## src/rtl/sram_pkg.sv

```systemverilog
// sram_pkg: default geometry and packed-word layout for the BDD node RAM.
// Word = {field2[33:26], field1[25:18], field0[17:10], value[9:0]}.
package sram_pkg;

    localparam int SRAM_ADDR_W = 3;
    localparam int SRAM_DATA_W = 34;
    localparam int SRAM_DEPTH  = 8;

    localparam int VALUE_LSB  = 0;
    localparam int VALUE_W    = 10;
    localparam int FIELD0_LSB = 10;
    localparam int FIELD1_LSB = 18;
    localparam int FIELD2_LSB = 26;
    localparam int FIELD_W    = 8;

    typedef struct packed {
        logic [FIELD_W-1:0] field2;
        logic [FIELD_W-1:0] field1;
        logic [FIELD_W-1:0] field0;
        logic [VALUE_W-1:0] value;
    } sram_word_t;

    function automatic logic [SRAM_DATA_W-1:0] pack_word(
        input logic [FIELD_W-1:0] f2,
        input logic [FIELD_W-1:0] f1,
        input logic [FIELD_W-1:0] f0,
        input logic [VALUE_W-1:0] val
    );
        sram_word_t w;
        w.field2 = f2;
        w.field1 = f1;
        w.field0 = f0;
        w.value  = val;
        return w;
    endfunction

endpackage

```

## src/rtl/sram_port.sv

```systemverilog
// sram_port: one access port -- range check, write gate, registered read data.
// Ports: clk, rst, addr_i, data_i, we_i, rdata_i (array word), fwd_i/fwd_data_i
// (override from the other port), hit_o (addr in range), wr_o (write valid), q_o.
module sram_port
    import sram_pkg::*;
#(
    parameter int ADDR_WIDTH = SRAM_ADDR_W,
    parameter int DATA_WIDTH = SRAM_DATA_W,
    parameter int DEPTH      = SRAM_DEPTH
) (
    input  logic                  clk,
    input  logic                  rst,
    input  logic [ADDR_WIDTH-1:0] addr_i,
    input  logic [DATA_WIDTH-1:0] data_i,
    input  logic                  we_i,
    input  logic [DATA_WIDTH-1:0] rdata_i,
    input  logic                  fwd_i,
    input  logic [DATA_WIDTH-1:0] fwd_data_i,
    output logic                  hit_o,
    output logic                  wr_o,
    output logic [DATA_WIDTH-1:0] q_o
);

    logic [DATA_WIDTH-1:0] q_q;
    logic [DATA_WIDTH-1:0] q_d;

    assign hit_o = 32'(addr_i) < 32'(DEPTH);
    // Only a definite 1 writes; X/Z on the enable is a no-write.
    assign wr_o  = hit_o && (we_i === 1'b1);

    // Forwarded data outranks the own write so a losing collision
    // write still reads back the winner's data.
    always_comb begin
        q_d = rdata_i;
        if (!hit_o)     q_d = '0;
        else if (fwd_i) q_d = fwd_data_i;
        else if (wr_o)  q_d = data_i;
    end

    always_ff @(posedge clk or posedge rst) begin
        if (rst) q_q <= '0;
        else     q_q <= q_d;
    end

    assign q_o = q_q;

endmodule

```

## src/rtl/sram.sv

```systemverilog
// sram: dual-port single-clock RAM with registered reads, port A wins collisions.
// Ports: clk, rst, addr_a/data_a/we_a/q_a, addr_b/data_b/we_b/q_b.
// Macro SRAM_BYPASS_EN: forward same-cycle cross-port writes to the reading port.
module sram
    import sram_pkg::*;
#(
    parameter int ADDR_WIDTH = SRAM_ADDR_W,
    parameter int DATA_WIDTH = SRAM_DATA_W,
    parameter int DEPTH      = SRAM_DEPTH
) (
    input  logic                  clk,
    input  logic                  rst,
    input  logic [ADDR_WIDTH-1:0] addr_a,
    input  logic [DATA_WIDTH-1:0] data_a,
    input  logic                  we_a,
    output logic [DATA_WIDTH-1:0] q_a,
    input  logic [ADDR_WIDTH-1:0] addr_b,
    input  logic [DATA_WIDTH-1:0] data_b,
    input  logic                  we_b,
    output logic [DATA_WIDTH-1:0] q_b
);

    logic [DATA_WIDTH-1:0] mem_q [DEPTH];

    logic                  hit_a, hit_b;
    logic                  wr_a, wr_b;
    logic                  same;
    logic                  fwd_a, fwd_b;
    logic [DATA_WIDTH-1:0] rdata_a, rdata_b;

    assign same    = addr_a == addr_b;
    assign rdata_a = hit_a ? mem_q[addr_a] : '0;
    assign rdata_b = hit_b ? mem_q[addr_b] : '0;

`ifdef SRAM_BYPASS_EN
    assign fwd_b = wr_a && same;
    assign fwd_a = wr_b && same && !wr_a;
`else
    // Collision: B's dropped write still reads back A's data.
    assign fwd_b = wr_a && wr_b && same;
    assign fwd_a = 1'b0;
`endif

    always_ff @(posedge clk or posedge rst) begin
        if (rst) begin
            for (int i = 0; i < DEPTH; i++) mem_q[i] <= '0;
        end else begin
            if (wr_a) mem_q[addr_a] <= data_a;
            if (wr_b && !(wr_a && same)) mem_q[addr_b] <= data_b;
        end
    end

    sram_port #(
        .ADDR_WIDTH(ADDR_WIDTH),
        .DATA_WIDTH(DATA_WIDTH),
        .DEPTH     (DEPTH)
    ) u_port_a (
        .clk       (clk),
        .rst       (rst),
        .addr_i    (addr_a),
        .data_i    (data_a),
        .we_i      (we_a),
        .rdata_i   (rdata_a),
        .fwd_i     (fwd_a),
        .fwd_data_i(data_b),
        .hit_o     (hit_a),
        .wr_o      (wr_a),
        .q_o       (q_a)
    );

    sram_port #(
        .ADDR_WIDTH(ADDR_WIDTH),
        .DATA_WIDTH(DATA_WIDTH),
        .DEPTH     (DEPTH)
    ) u_port_b (
        .clk       (clk),
        .rst       (rst),
        .addr_i    (addr_b),
        .data_i    (data_b),
        .we_i      (we_b),
        .rdata_i   (rdata_b),
        .fwd_i     (fwd_b),
        .fwd_data_i(data_a),
        .hit_o     (hit_b),
        .wr_o      (wr_b),
        .q_o       (q_b)
    );

endmodule

```

## config.mk

```make
export PLATFORM = ihp-sg13g2
export DESIGN_NAME = sram
export DESIGN_NICKNAME = d
export VERILOG_FILES = /design/src/rtl/sram_pkg.sv /design/src/rtl/sram_port.sv /design/src/rtl/sram.sv
export SDC_FILE = /design/constraint.sdc
export NUM_CORES = 1
export LEC_CHECK = 0
export BUFFER_PORTS_ARGS = -buffer_cell sg13g2_buf_1
export CAP_MARGIN = 10
export CORE_AREA = 25 25 279 282
export CTS_BUF_LIST = sg13g2_buf_4 sg13g2_buf_8
export CTS_CLUSTER_SIZE = 8
export DETAILED_ROUTE_END_ITERATION = 10
export DIE_AREA = 0 0 304 307
export HOLD_SLACK_MARGIN = 0.08
export PLACE_DENSITY = 0.79
export SKIP_LAST_GASP = 1
export SYNTH_ARGS = -nofsm -noshare
export SYNTH_HDL_FRONTEND = slang
export SYNTH_SLANG_ARGS = --single-unit
```

## constraint.sdc

```tcl
create_clock -name clk -period 14.7 [get_ports clk]
set_input_delay 2.205 -clock clk [delete_from_list [all_inputs] [get_ports clk]]
set_output_delay 2.205 -clock clk [all_outputs]
set_load 0.02 [all_outputs]
```

== After elaboration in Yosys (flattened, before gate mapping) ==
Cells that the tools add are included.
Word-level totals
  register bits after elaboration: 340
  bits of input ports: 78
  output and inout port bits: 68
  logic and storage cells: 43
Operators by class
  magnitude comparators: 4
  eq/ne operators: 3
  mux-type cells: 17
  bitwise logic cells: 2
  reductions and logical operators: 7
Operators by type and width (count)
  $bwmux 272: 2
  $mux 272: 2
  $mux 34: 9
  $bmux 34 s3: 2
  $demux 34 s3: 2
  $ge 4x4->1 const B: 2
  $lt 4x1->1 const B: 2
  $not 3->4: 2
  $logic_and 1x1->1: 6
  $eq 3x3->1: 1
  $eqx 1x1->1 const B: 2
  $logic_not 1->1: 1

== Longest topological paths before layout ==
Gate-level depths: netlist (run 1).
  depth after elaboration: 9
  gate-level depth with buffers: 9
  mapped depth without buffers: 5

== Hierarchy ==
A second synthesis (run 1) with hierarchy kept.
Unflattened totals
  cell total of the unflattened synthesis: 1648
  area, all modules: 39968.2 um^2
Modules (own cells, without submodules)
  sram: instances 1, cells an instance 1420, area an instance 33621.4 um^2, sequential area each 13325.0 um^2
  sram_port: instances 2, cells an instance 114, area an instance 3173.4 um^2, sequential area each 1665.6 um^2

== Worst setup path after synthesis (run 1) ==
Ideal clock, no wire load.
  path type: input port to flip-flop
  from: input port addr_b[0]
  to: register u_port_b.q_q[6] (netlist: u_port_b.q_o[6])
  setup time: 125 ps
  data arrival time: 3080 ps
  data required time: 14575 ps
  path slack: 11495 ps
  cell stages on the path: 7
  path buffers: 4
  path through: buf_4 buf_4 buf_2 buf_2 mux2_1 a221oi_1 a21oi_1
On the way
  cells in the longest elaborated chain, start to end: 6
  elaborated cells on any way between the ends: 8
  those cells by class: eq/ne (1); mux (5); bitwise (1); reduce/logical (1)
Ends and longest elaborated chain
  from (decl): line sram.sv:17  | input logic [ADDR_WIDTH-1:0] addr_b,
  $not 3->4 (not written as such): line sram.sv:33  | assign rdata_b = hit_b ? mem_q[addr_b] : '0;
  $bmux 34 s3: line sram.sv:33
  $mux 34 (not written as such) (2 in series): line sram.sv:33
  $mux 34: line sram_port.sv:37  | else if (wr_o) q_d = data_i;
  $mux 34 (*): line sram_port.sv:36  | else if (fwd_i) q_d = fwd_data_i;
  named net u_port_b.q_d[6]: line sram_port.sv:25  | logic [DATA_WIDTH-1:0] q_d;
  to (signal assigned): line sram_port.sv:42  | else q_q <= q_d;
  to (decl): line sram_port.sv:24  | logic [DATA_WIDTH-1:0] q_q;
The timed path passes the listed nets; every way through them passes the cells marked *. The select of a mux whose other input is x is not followed.

== Worst setup path in the final report (run 1) ==
  from: input port addr_b[1]
  to: register mem_q[129] (netlist bit)
On the way
  cells in the longest elaborated chain, start to end: 7
  elaborated cells on any way between the ends: 12
  those cells by class: order compare (2); eq/ne (1); mux (4); bitwise (1); reduce/logical (4)
Ends and longest elaborated chain
  $not 3->4 (not written as such): line sram.sv:49  | if (wr_b && !(wr_a && same)) mem_q[addr_b] <= data_b;
  $ge 4x4->1 (not written as such) / $lt 4x1->1 (equally long branches): line sram.sv:49
  $logic_and 1x1->1 (not written as such): line sram.sv:49
  $mux 34 (not written as such): line sram.sv:49
  $demux 34 s3: line sram.sv:49
  $bwmux 272: line sram.sv:49
  $mux 272 (*): line sram.sv:49
  to (signal, indexed assignment): line sram.sv:48  | if (wr_a) mem_q[addr_a] <= data_a;
  to (signal, indexed assignment): line sram.sv:49
  to (decl): line sram.sv:23  | logic [DATA_WIDTH-1:0] mem_q [DEPTH];
Every way passes the cells marked *; elsewhere a longest branch is shown, timed or not.

==> reports/results.tsv, run 1 <==
stage	metric	value	unit
outcome	outcome	complete, no violations	
routing	routed vias	16720	
grt	total grt overflow	0	
setup_path	Worst Setup Start Kind	input pin	
logic_synthesis	Syn Nets	2004	
setup_path	CP Class	in2reg	
setup_path	Max FO, Critical Path	8	
clock_tree	Max clock buf depth	3	
floorplanning	die span in x	304	µm
cells_and_area	Fillers	3100	
logic_synthesis	sequential area share after synthesis	44.32	%
sta	Hold WS	402.6	ps
logic_synthesis	Mapped Area	37580	µm²
setup_path	worst stage delay on the critical path	460	ps
grt	first-pass GRT wire length	133100	µm
routing	# DRC	0	
logic_synthesis	count leader, synth	mux2_1	
placement	GPL Wtd Cong	0.5183	
logic_synthesis	Synth Flop Type	dfrbpq_1	
clock_tree	clock sink count	340	
clock_tree	CTS clk-pin slew, worst paths	30	ps
setup_path	FF-to-FF setup slack	13750	ps
setup_path	most used cell along the critical path	buf_1	
cells_and_area	Register Area	16660	µm²
placement	post-detail-place hpwl	68250	µm
routing	Post-Route WL	89470	µm
power_and_ir_drop	P_leak	1791	nW
grt	largest net degree at the start of global routing	9	
sta	Fin Setup TNS	0	ps
grt	vias in the first global route	16800	
setup_path	reg2reg end	u_port_b.q_o[6]$_DFF_PP0_	
routing	DR WL Metal3	39380	µm
routing	Metal4 routed WL	5716	µm
sta	Setup Viol. Count Final	0	
job	Max-Cap Viols	0	
cells_and_area	Final Instance Area	39680	µm²
sta	clock skew	11.11	ps
setup_path	Critical Path End	mem_q[129]$_DFF_PP0_	
logic_synthesis	biggest area consumer among synthesized cells	dfrbpq_1	
floorplanning	Placeable Area	64190	µm²
clock_tree	CTS root buf	buf_8	
logic_synthesis	share of the synthesized area in the top cell type	44.32	%
logic_synthesis	Post-synth top cells	mux2_1, dfrbpq_1, a21oi_1, o21ai_1, nand2_1	
routing	Metal2 Wirelength	44090	µm
floorplanning	# Taps	0	
sta	hold violation total from the final report	0	
cells_and_area	# diodes	0	
routing	Pre-antenna DRT Iters	5	
floorplanning	Die Y	307	µm
cells_and_area	synth-to-layout area growth	5.591	%
sta	Max Clock Freq	242.3	MHz
sta	pins over their fanout limit	0	
routing	vias per cell	7.533	
logic_synthesis	Synth Register Bits	340	
routing	ANT nets after route	0	
routing	DR WL/cell	40.30	µm
setup_path	worst path arrival time	4310	ps
floorplanning	std cell rows	67	
sta	Final period util	28.07	%
clock_tree	CTS Hold Bufs	0	
logic_synthesis	Mapped Avg Cell Area	19.51	µm²
setup_path	Required @ worst endpoint	14880	ps
clock_tree	CTS H-tree depth	3	
clock_tree	Setup Buffers After CTS	0	
hold_path	hold crit path type	reg2reg	
sta	unrepaired setup endpoints after global routing	no	
setup_path	CP Capture Type	flip-flop	
clock_tree	CTS tree	built	
grt	initial antenna violation count	0	
setup_path	Critical R2R Launch	mem_q[210]$_DFF_PP0_	
placement	I/O Buffers	145	
cells_and_area	Multi-input gate area	18150	µm²
routing	Iter 0 DRT Violations	1286	
sta	min cycle time layout	4127	ps
sta	Max Transition Viols Final	0	
power_and_ir_drop	pwr dens	65.60	nW/µm²
grt	gr usage total	12.25	%
cells_and_area	ratio of cells with drive above 1 in the final layout	2.838	%
cells_and_area	Final nets	2293	
sta	Slew headroom	69.15	%
power_and_ir_drop	maximum vdd drop	0.0009870	V
logic_synthesis	largest cells by area after synthesis	dfrbpq_1, mux2_1, mux4_1	
floorplanning	Ports	146	
setup_path	slowest CP cell	nand2_1	
clock_tree	post-CTS resize count	0	
setup_path	crit-path cells	buf_1, buf_1, buf_1, nor2b_1, nand2_1, buf_1, buf_1, mux2_1	
logic_synthesis	yosys warns	1	
floorplanning	die area	93330	µm²
logic_synthesis	Post-Syn Instances	1926	
cells_and_area	post-layout util	61.83	%
sta	Slew @ Worst Pin	773.6	ps
placement	placed instance area	38330	µm²
clock_tree	TritonCTS Buffers	52	
floorplanning	Initial Util	58.55	%
setup_path	Reg2Reg Depth	5	
setup_path	beginning of the critical path	addr_b[1]	
logic_synthesis	Yosys cell types	28	
clock_tree	clock insertion delay at the later pin of the skew report	300	ps
## how the worst min path moves through the flow
stage                         start              endpoint  slack [ps]  cells after the start
2_1_floorplan   mem_q[94]$_DFF_PP0_   mem_q[94]$_DFF_PP0_         360                      3
3_3_place_gp   mem_q[163]$_DFF_PP0_  mem_q[163]$_DFF_PP0_         380                      3
3_5_place_dp   mem_q[149]$_DFF_PP0_  mem_q[149]$_DFF_PP0_         380                      3
4_1_cts        mem_q[148]$_DFF_PP0_  mem_q[148]$_DFF_PP0_         400                      3
5_1_grt        mem_q[168]$_DFF_PP0_  mem_q[168]$_DFF_PP0_         420                      3
6_report       mem_q[146]$_DFF_PP0_  mem_q[146]$_DFF_PP0_         400                      3
## report_power, final
group          internal [mW]  switching, mW
logic                  0.267          0.211
registers               1.49          0.103
clock network          0.286          0.243
## per-layer routing
metal,vias to the layer above,part of all wire (%),GRT usage (%)
Metal1,7834,-,-
Metal2,8119,49,29.79
Metal3,754,44,19.23
Metal4,16,6.4,1.097
Metal5,-,0.32,0.1168
## cells in the final DEF, fill, tap and decap left out
cell | netlist | layout
buf_1 | 141 | 477
mux2_1 | 417 | 417
dfrbpq_1 | 340 | 340
a21oi_1 | 176 | 176
o21ai_1 | 174 | 174
nand2_1 | 164 | 164
nor2b_1 | 144 | 144
mux4_1 | 79 | 79
buf_8 | 27 | 57
a22oi_1 | 54 | 54
nor2_1 | 37 | 37
a221oi_1 | 30 | 30
nand2b_1 | 14 | 14
and2_1 | 13 | 13
inv_1 | 11 | 11
nor3_1 | 7 | 7
a21o_1 | 5 | 5
xnor2_1 | 3 | 3
nand4_1 | 3 | 3
and4_1 | 3 | 3
and3_1 | 3 | 3
nor2b_2 | 3 | 3
nand3_1 | 2 | 2
inv_2 | 0 | 2
nor2_2 | 1 | 1
nor4_1 | 1 | 1
## sequential cells by signal, indices dropped and copies added, names as in the netlist
register and flops:
mem_q 272, u_port_a.q_o 34, u_port_b.q_o 34
## worst max-delay path: cells and delay by family
kind / cells / cell delay (ps)
and+or+nand+nor: 2 / 810
muxes: 1 / 200
buffers and inverters: 5 / 1080
## per-stage QoR
step           power, mW  setup WS (ps)  cells
2_1_floorplan      1.966           6560   1926
6_report           2.604          10570   2220
4_1_cts            2.587          10660   2220
5_1_grt            2.679          10480   2220
3_3_place_gp       2.048          10380   2161
3_5_place_dp       2.070          10320   2161
## final cells by class
type                            instances  share of cell area [%]
Timing Repair Buffer                  477                   8.723
Clock inverter                          2                 0.03658
Multi-Input combinational cell       1333                   45.73
Inverter                               11                  0.1509
Clock buffer                           57                   3.388
Sequential cell                       340                   41.97
## cells by family (layout without fill, tap and decap cells)
kind of cell / count (synthesis) / after routing / synth area share, %
compound gates: 439 / 439 / 11.34
xor+xnor: 3 / 3 / 0.1159
buf+inv: 253 / 547 / 7.396
flops: 340 / 340 / 44.32
mux: 496 / 496 / 28.14
simple gates: 395 / 395 / 8.690
(Power assumes the default switching activity.)
==> inputs of run 2 (changes only) <==
Settings changed: ABC_AREA from default to 1, CORE_AREA 25 25 279 282 to 25 25 299 302, DIE_AREA 0 0 304 307 to 0 0 324 327.
Clock period 14.7 ns to 4.2 ns, I/O delays scaled along.
==> reports/results.tsv, run 2 <==
stage	metric	value	unit
setup_path	Max FO, Critical Path	8	
cells_and_area	Final nets	3887	
grt	gr usage total	15.44	%
cells_and_area	Register Area	16660	µm²
grt	initial antenna violation count	0	
logic_synthesis	compound-gate portion of the synthesized area	6.304	%
placement	pre-CTS WS	1348	ps
logic_synthesis	Yosys cell types	24	
cells_and_area	post-layout util	60.52	%
setup_path	Critical R2R Launch	mem_q[154]$_DFF_PP0_	
routing	vias per cell	7.102	
floorplanning	std cell rows	72	
clock_tree	CTS root buf	buf_8	
grt	GRT Metal4 Usage	2.520	%
power_and_ir_drop	maximum vdd drop	0.007302	V
logic_synthesis	Synth Flop Type	dfrbpq_1	
floorplanning	Initial Util	59.03	%
clock_tree	clock sink count	340	
hold_path	Hold Crit Start	mem_q[7]$_DFF_PP0_	
setup_path	Worst Setup Start Kind	input pin	
floorplanning	Ports	146	
logic_synthesis	Mapped Avg Cell Area	12.82	µm²
setup_path	beginning of the critical path	addr_a[0]	
grt	largest net degree at the start of global routing	9	
sta	hold violation total from the final report	0	
sta	Setup Viol. Count Final	0	
clock_tree	CTS clk-pin slew, worst paths	40	ps
cells_and_area	Fillers	4242	
logic_synthesis	Syn Nets	3501	
setup_path	CP Capture Type	flip-flop	
grt	first-pass GRT wire length	191600	µm
cells_and_area	most frequent cells in the layout	nand2_1, buf_1, nand3_1	
job	Max-Cap Viols	0	
power_and_ir_drop	total power	8.729	mW
floorplanning	Die Y	327	µm
routing	# DRC	0	
clock_tree	CTS H-tree depth	3	
sta	Slew headroom	73.09	%
power_and_ir_drop	pwr dens	194.1	nW/µm²
logic_synthesis	yosys warns	1	
sta	min cycle time layout	2700	ps
logic_synthesis	xor-xnor portion of the synthesized cell area	0.06617	%
routing	Post-Route WL	129300	µm
floorplanning	die span in x	324	µm
clock_tree	clock insertion delay at the later pin of the skew report	330	ps
cells_and_area	synth-to-layout area growth	2.518	%
sta	Fin Setup TNS	0	ps
cells_and_area	Multi-input gate area	21010	µm²
logic_synthesis	sequential area share after synthesis	37.96	%
sta	final worst setup slack	1500	ps
cells_and_area	max FFs per register	272	
cells_and_area	# diodes	0	
logic_synthesis	Mapped Area	43880	µm²
routing	Iter 0 DRT Violations	2914	
clock_tree	Max clock buf depth	3	
cells_and_area	ratio of cells with drive above 1 in the final layout	2.255	%
logic_synthesis	Post-Syn Instances	3423	
sta	Max Transition Viols Final	0	
floorplanning	die area	105900	µm²
clock_tree	TritonCTS Buffers	52	
logic_synthesis	count leader, synth	nand2_1	
grt	vias in the first global route	24720	
power_and_ir_drop	P_leak	2004	nW
clock_tree	Setup Buffers After CTS	0	
floorplanning	# Taps	0	
sta	pins over their fanout limit	0	
routing	ANT nets after route	0	
grt	Metal2 usage	35.85	%
sta	Final period util	64.29	%
setup_path	CP Class	in2reg	
cells_and_area	commonest non-fill, non-tap cell in the layout	nand2_1	
outcome	outcome	complete, no violations	
logic_synthesis	mux contribution to synthesized area	0	%
hold_path	hold crit path type	reg2reg	
logic_synthesis	post-synthesis simple-gate area fraction	41.51	%
cells_and_area	largest register by flop count	mem_q	
logic_synthesis	Synth Register Bits	340	
logic_synthesis	largest cells by area after synthesis	dfrbpq_1, nand2_1, nand3_1	
grt	total grt overflow	0	
clock_tree	CTS tree	built	
placement	post-detail-place hpwl	97790	µm
logic_synthesis	largest family of logic cells by synthesized area	simple AND/OR/NAND/NOR gates	
routing	routed vias	27080	
logic_synthesis	share of the synthesized area in the top cell type	37.96	%
logic_synthesis	biggest area consumer among synthesized cells	dfrbpq_1	
grt	GR peak layer	Metal2	
sta	Max Clock Freq	370.3	MHz
sta	Slew @ Worst Pin	674.6	ps
clock_tree	post-CTS resize count	0	
sta	unrepaired setup endpoints after global routing	no	
grt	Metal3 usage	24.64	%
setup_path	worst path arrival time	2890	ps
floorplanning	Placeable Area	74330	µm²
logic_synthesis	Post-synth top cells	nand2_1, nand3_1, dfrbpq_1, nand4_1, inv_1	
sta	clock skew	17.09	ps
routing	DR WL/cell	33.90	µm
placement	GPL Wtd Cong	0.5879	
routing	Pre-antenna DRT Iters	5	
clock_tree	CTS Hold Bufs	0	
placement	I/O Buffers	145	
setup_path	Required @ worst endpoint	4390	ps
## run 2: where the power goes
group / internal [mW] / switching, mW
sequential: 5.17 / 0.327
clock: 1.00 / 0.888
combinational: 0.462 / 0.876
## run 2: layout make-up
cell class | instances | area share, %
clock buffer | 57 | 2.989
clock inverter | 1 | 0.02420
inverter | 191 | 2.501
multi-input combinational | 2558 | 46.71
sequential | 340 | 37.03
timing repair buffer | 666 | 10.75
## run 2: path summary, 6_finish.rpt
kind	to	slack [ps]	cells past startpoint
setup / recovery	mem_q[147]$_DFF_PP0_	1500	9
hold / removal	mem_q[7]$_DFF_PP0_	300	2
setup reg to reg	u_port_a.q_o[18]$_DFF_PP0_	3360	6
hold reg to reg	mem_q[7]$_DFF_PP0_	300	2
max in group asynchronous	mem_q[242]$_DFF_PP0_	2350	7
min in group asynchronous	u_port_a.q_o[11]$_DFF_PP0_	790	3
## run 2: routing by layer
metal / routed length [µm] / vias to the layer above
Metal1: - / 12270
Metal4: 18480 / 151
Metal2: 52200 / 12200
Metal5: 1271 / -
Metal3: 57310 / 2459
## run 2: worst max-delay path, cell delays in order
cell,delay [ps]
buf_1,220
buf_1,360
nand2_2,160
nor2_1,530
inv_2,280
buf_1,280
buf_1,240
nand3_1,100
nand2_1,80
## run 2: cells by family (layout without fill, tap and decap cells)
kind of cell | count (synthesis) | count (layout)
xor gates and xnor gates | 2 | 2
and+or+nand+nor | 2267 | 2267
AOI/OAI and AO/OA | 289 | 289
buffers and inverters | 525 | 915
DFF | 340 | 340
## run 2: through the flow
stage,instances,hold WS [ps],cell area [µm²]
2_1_floorplan,3423,274.2,43880
3_3_place_gp,3755,286.0,43630
3_5_place_dp,3755,291.0,43630
4_1_cts,3813,301.7,44980
5_1_grt,3813,314.5,44980
6_report,3813,301.7,44980
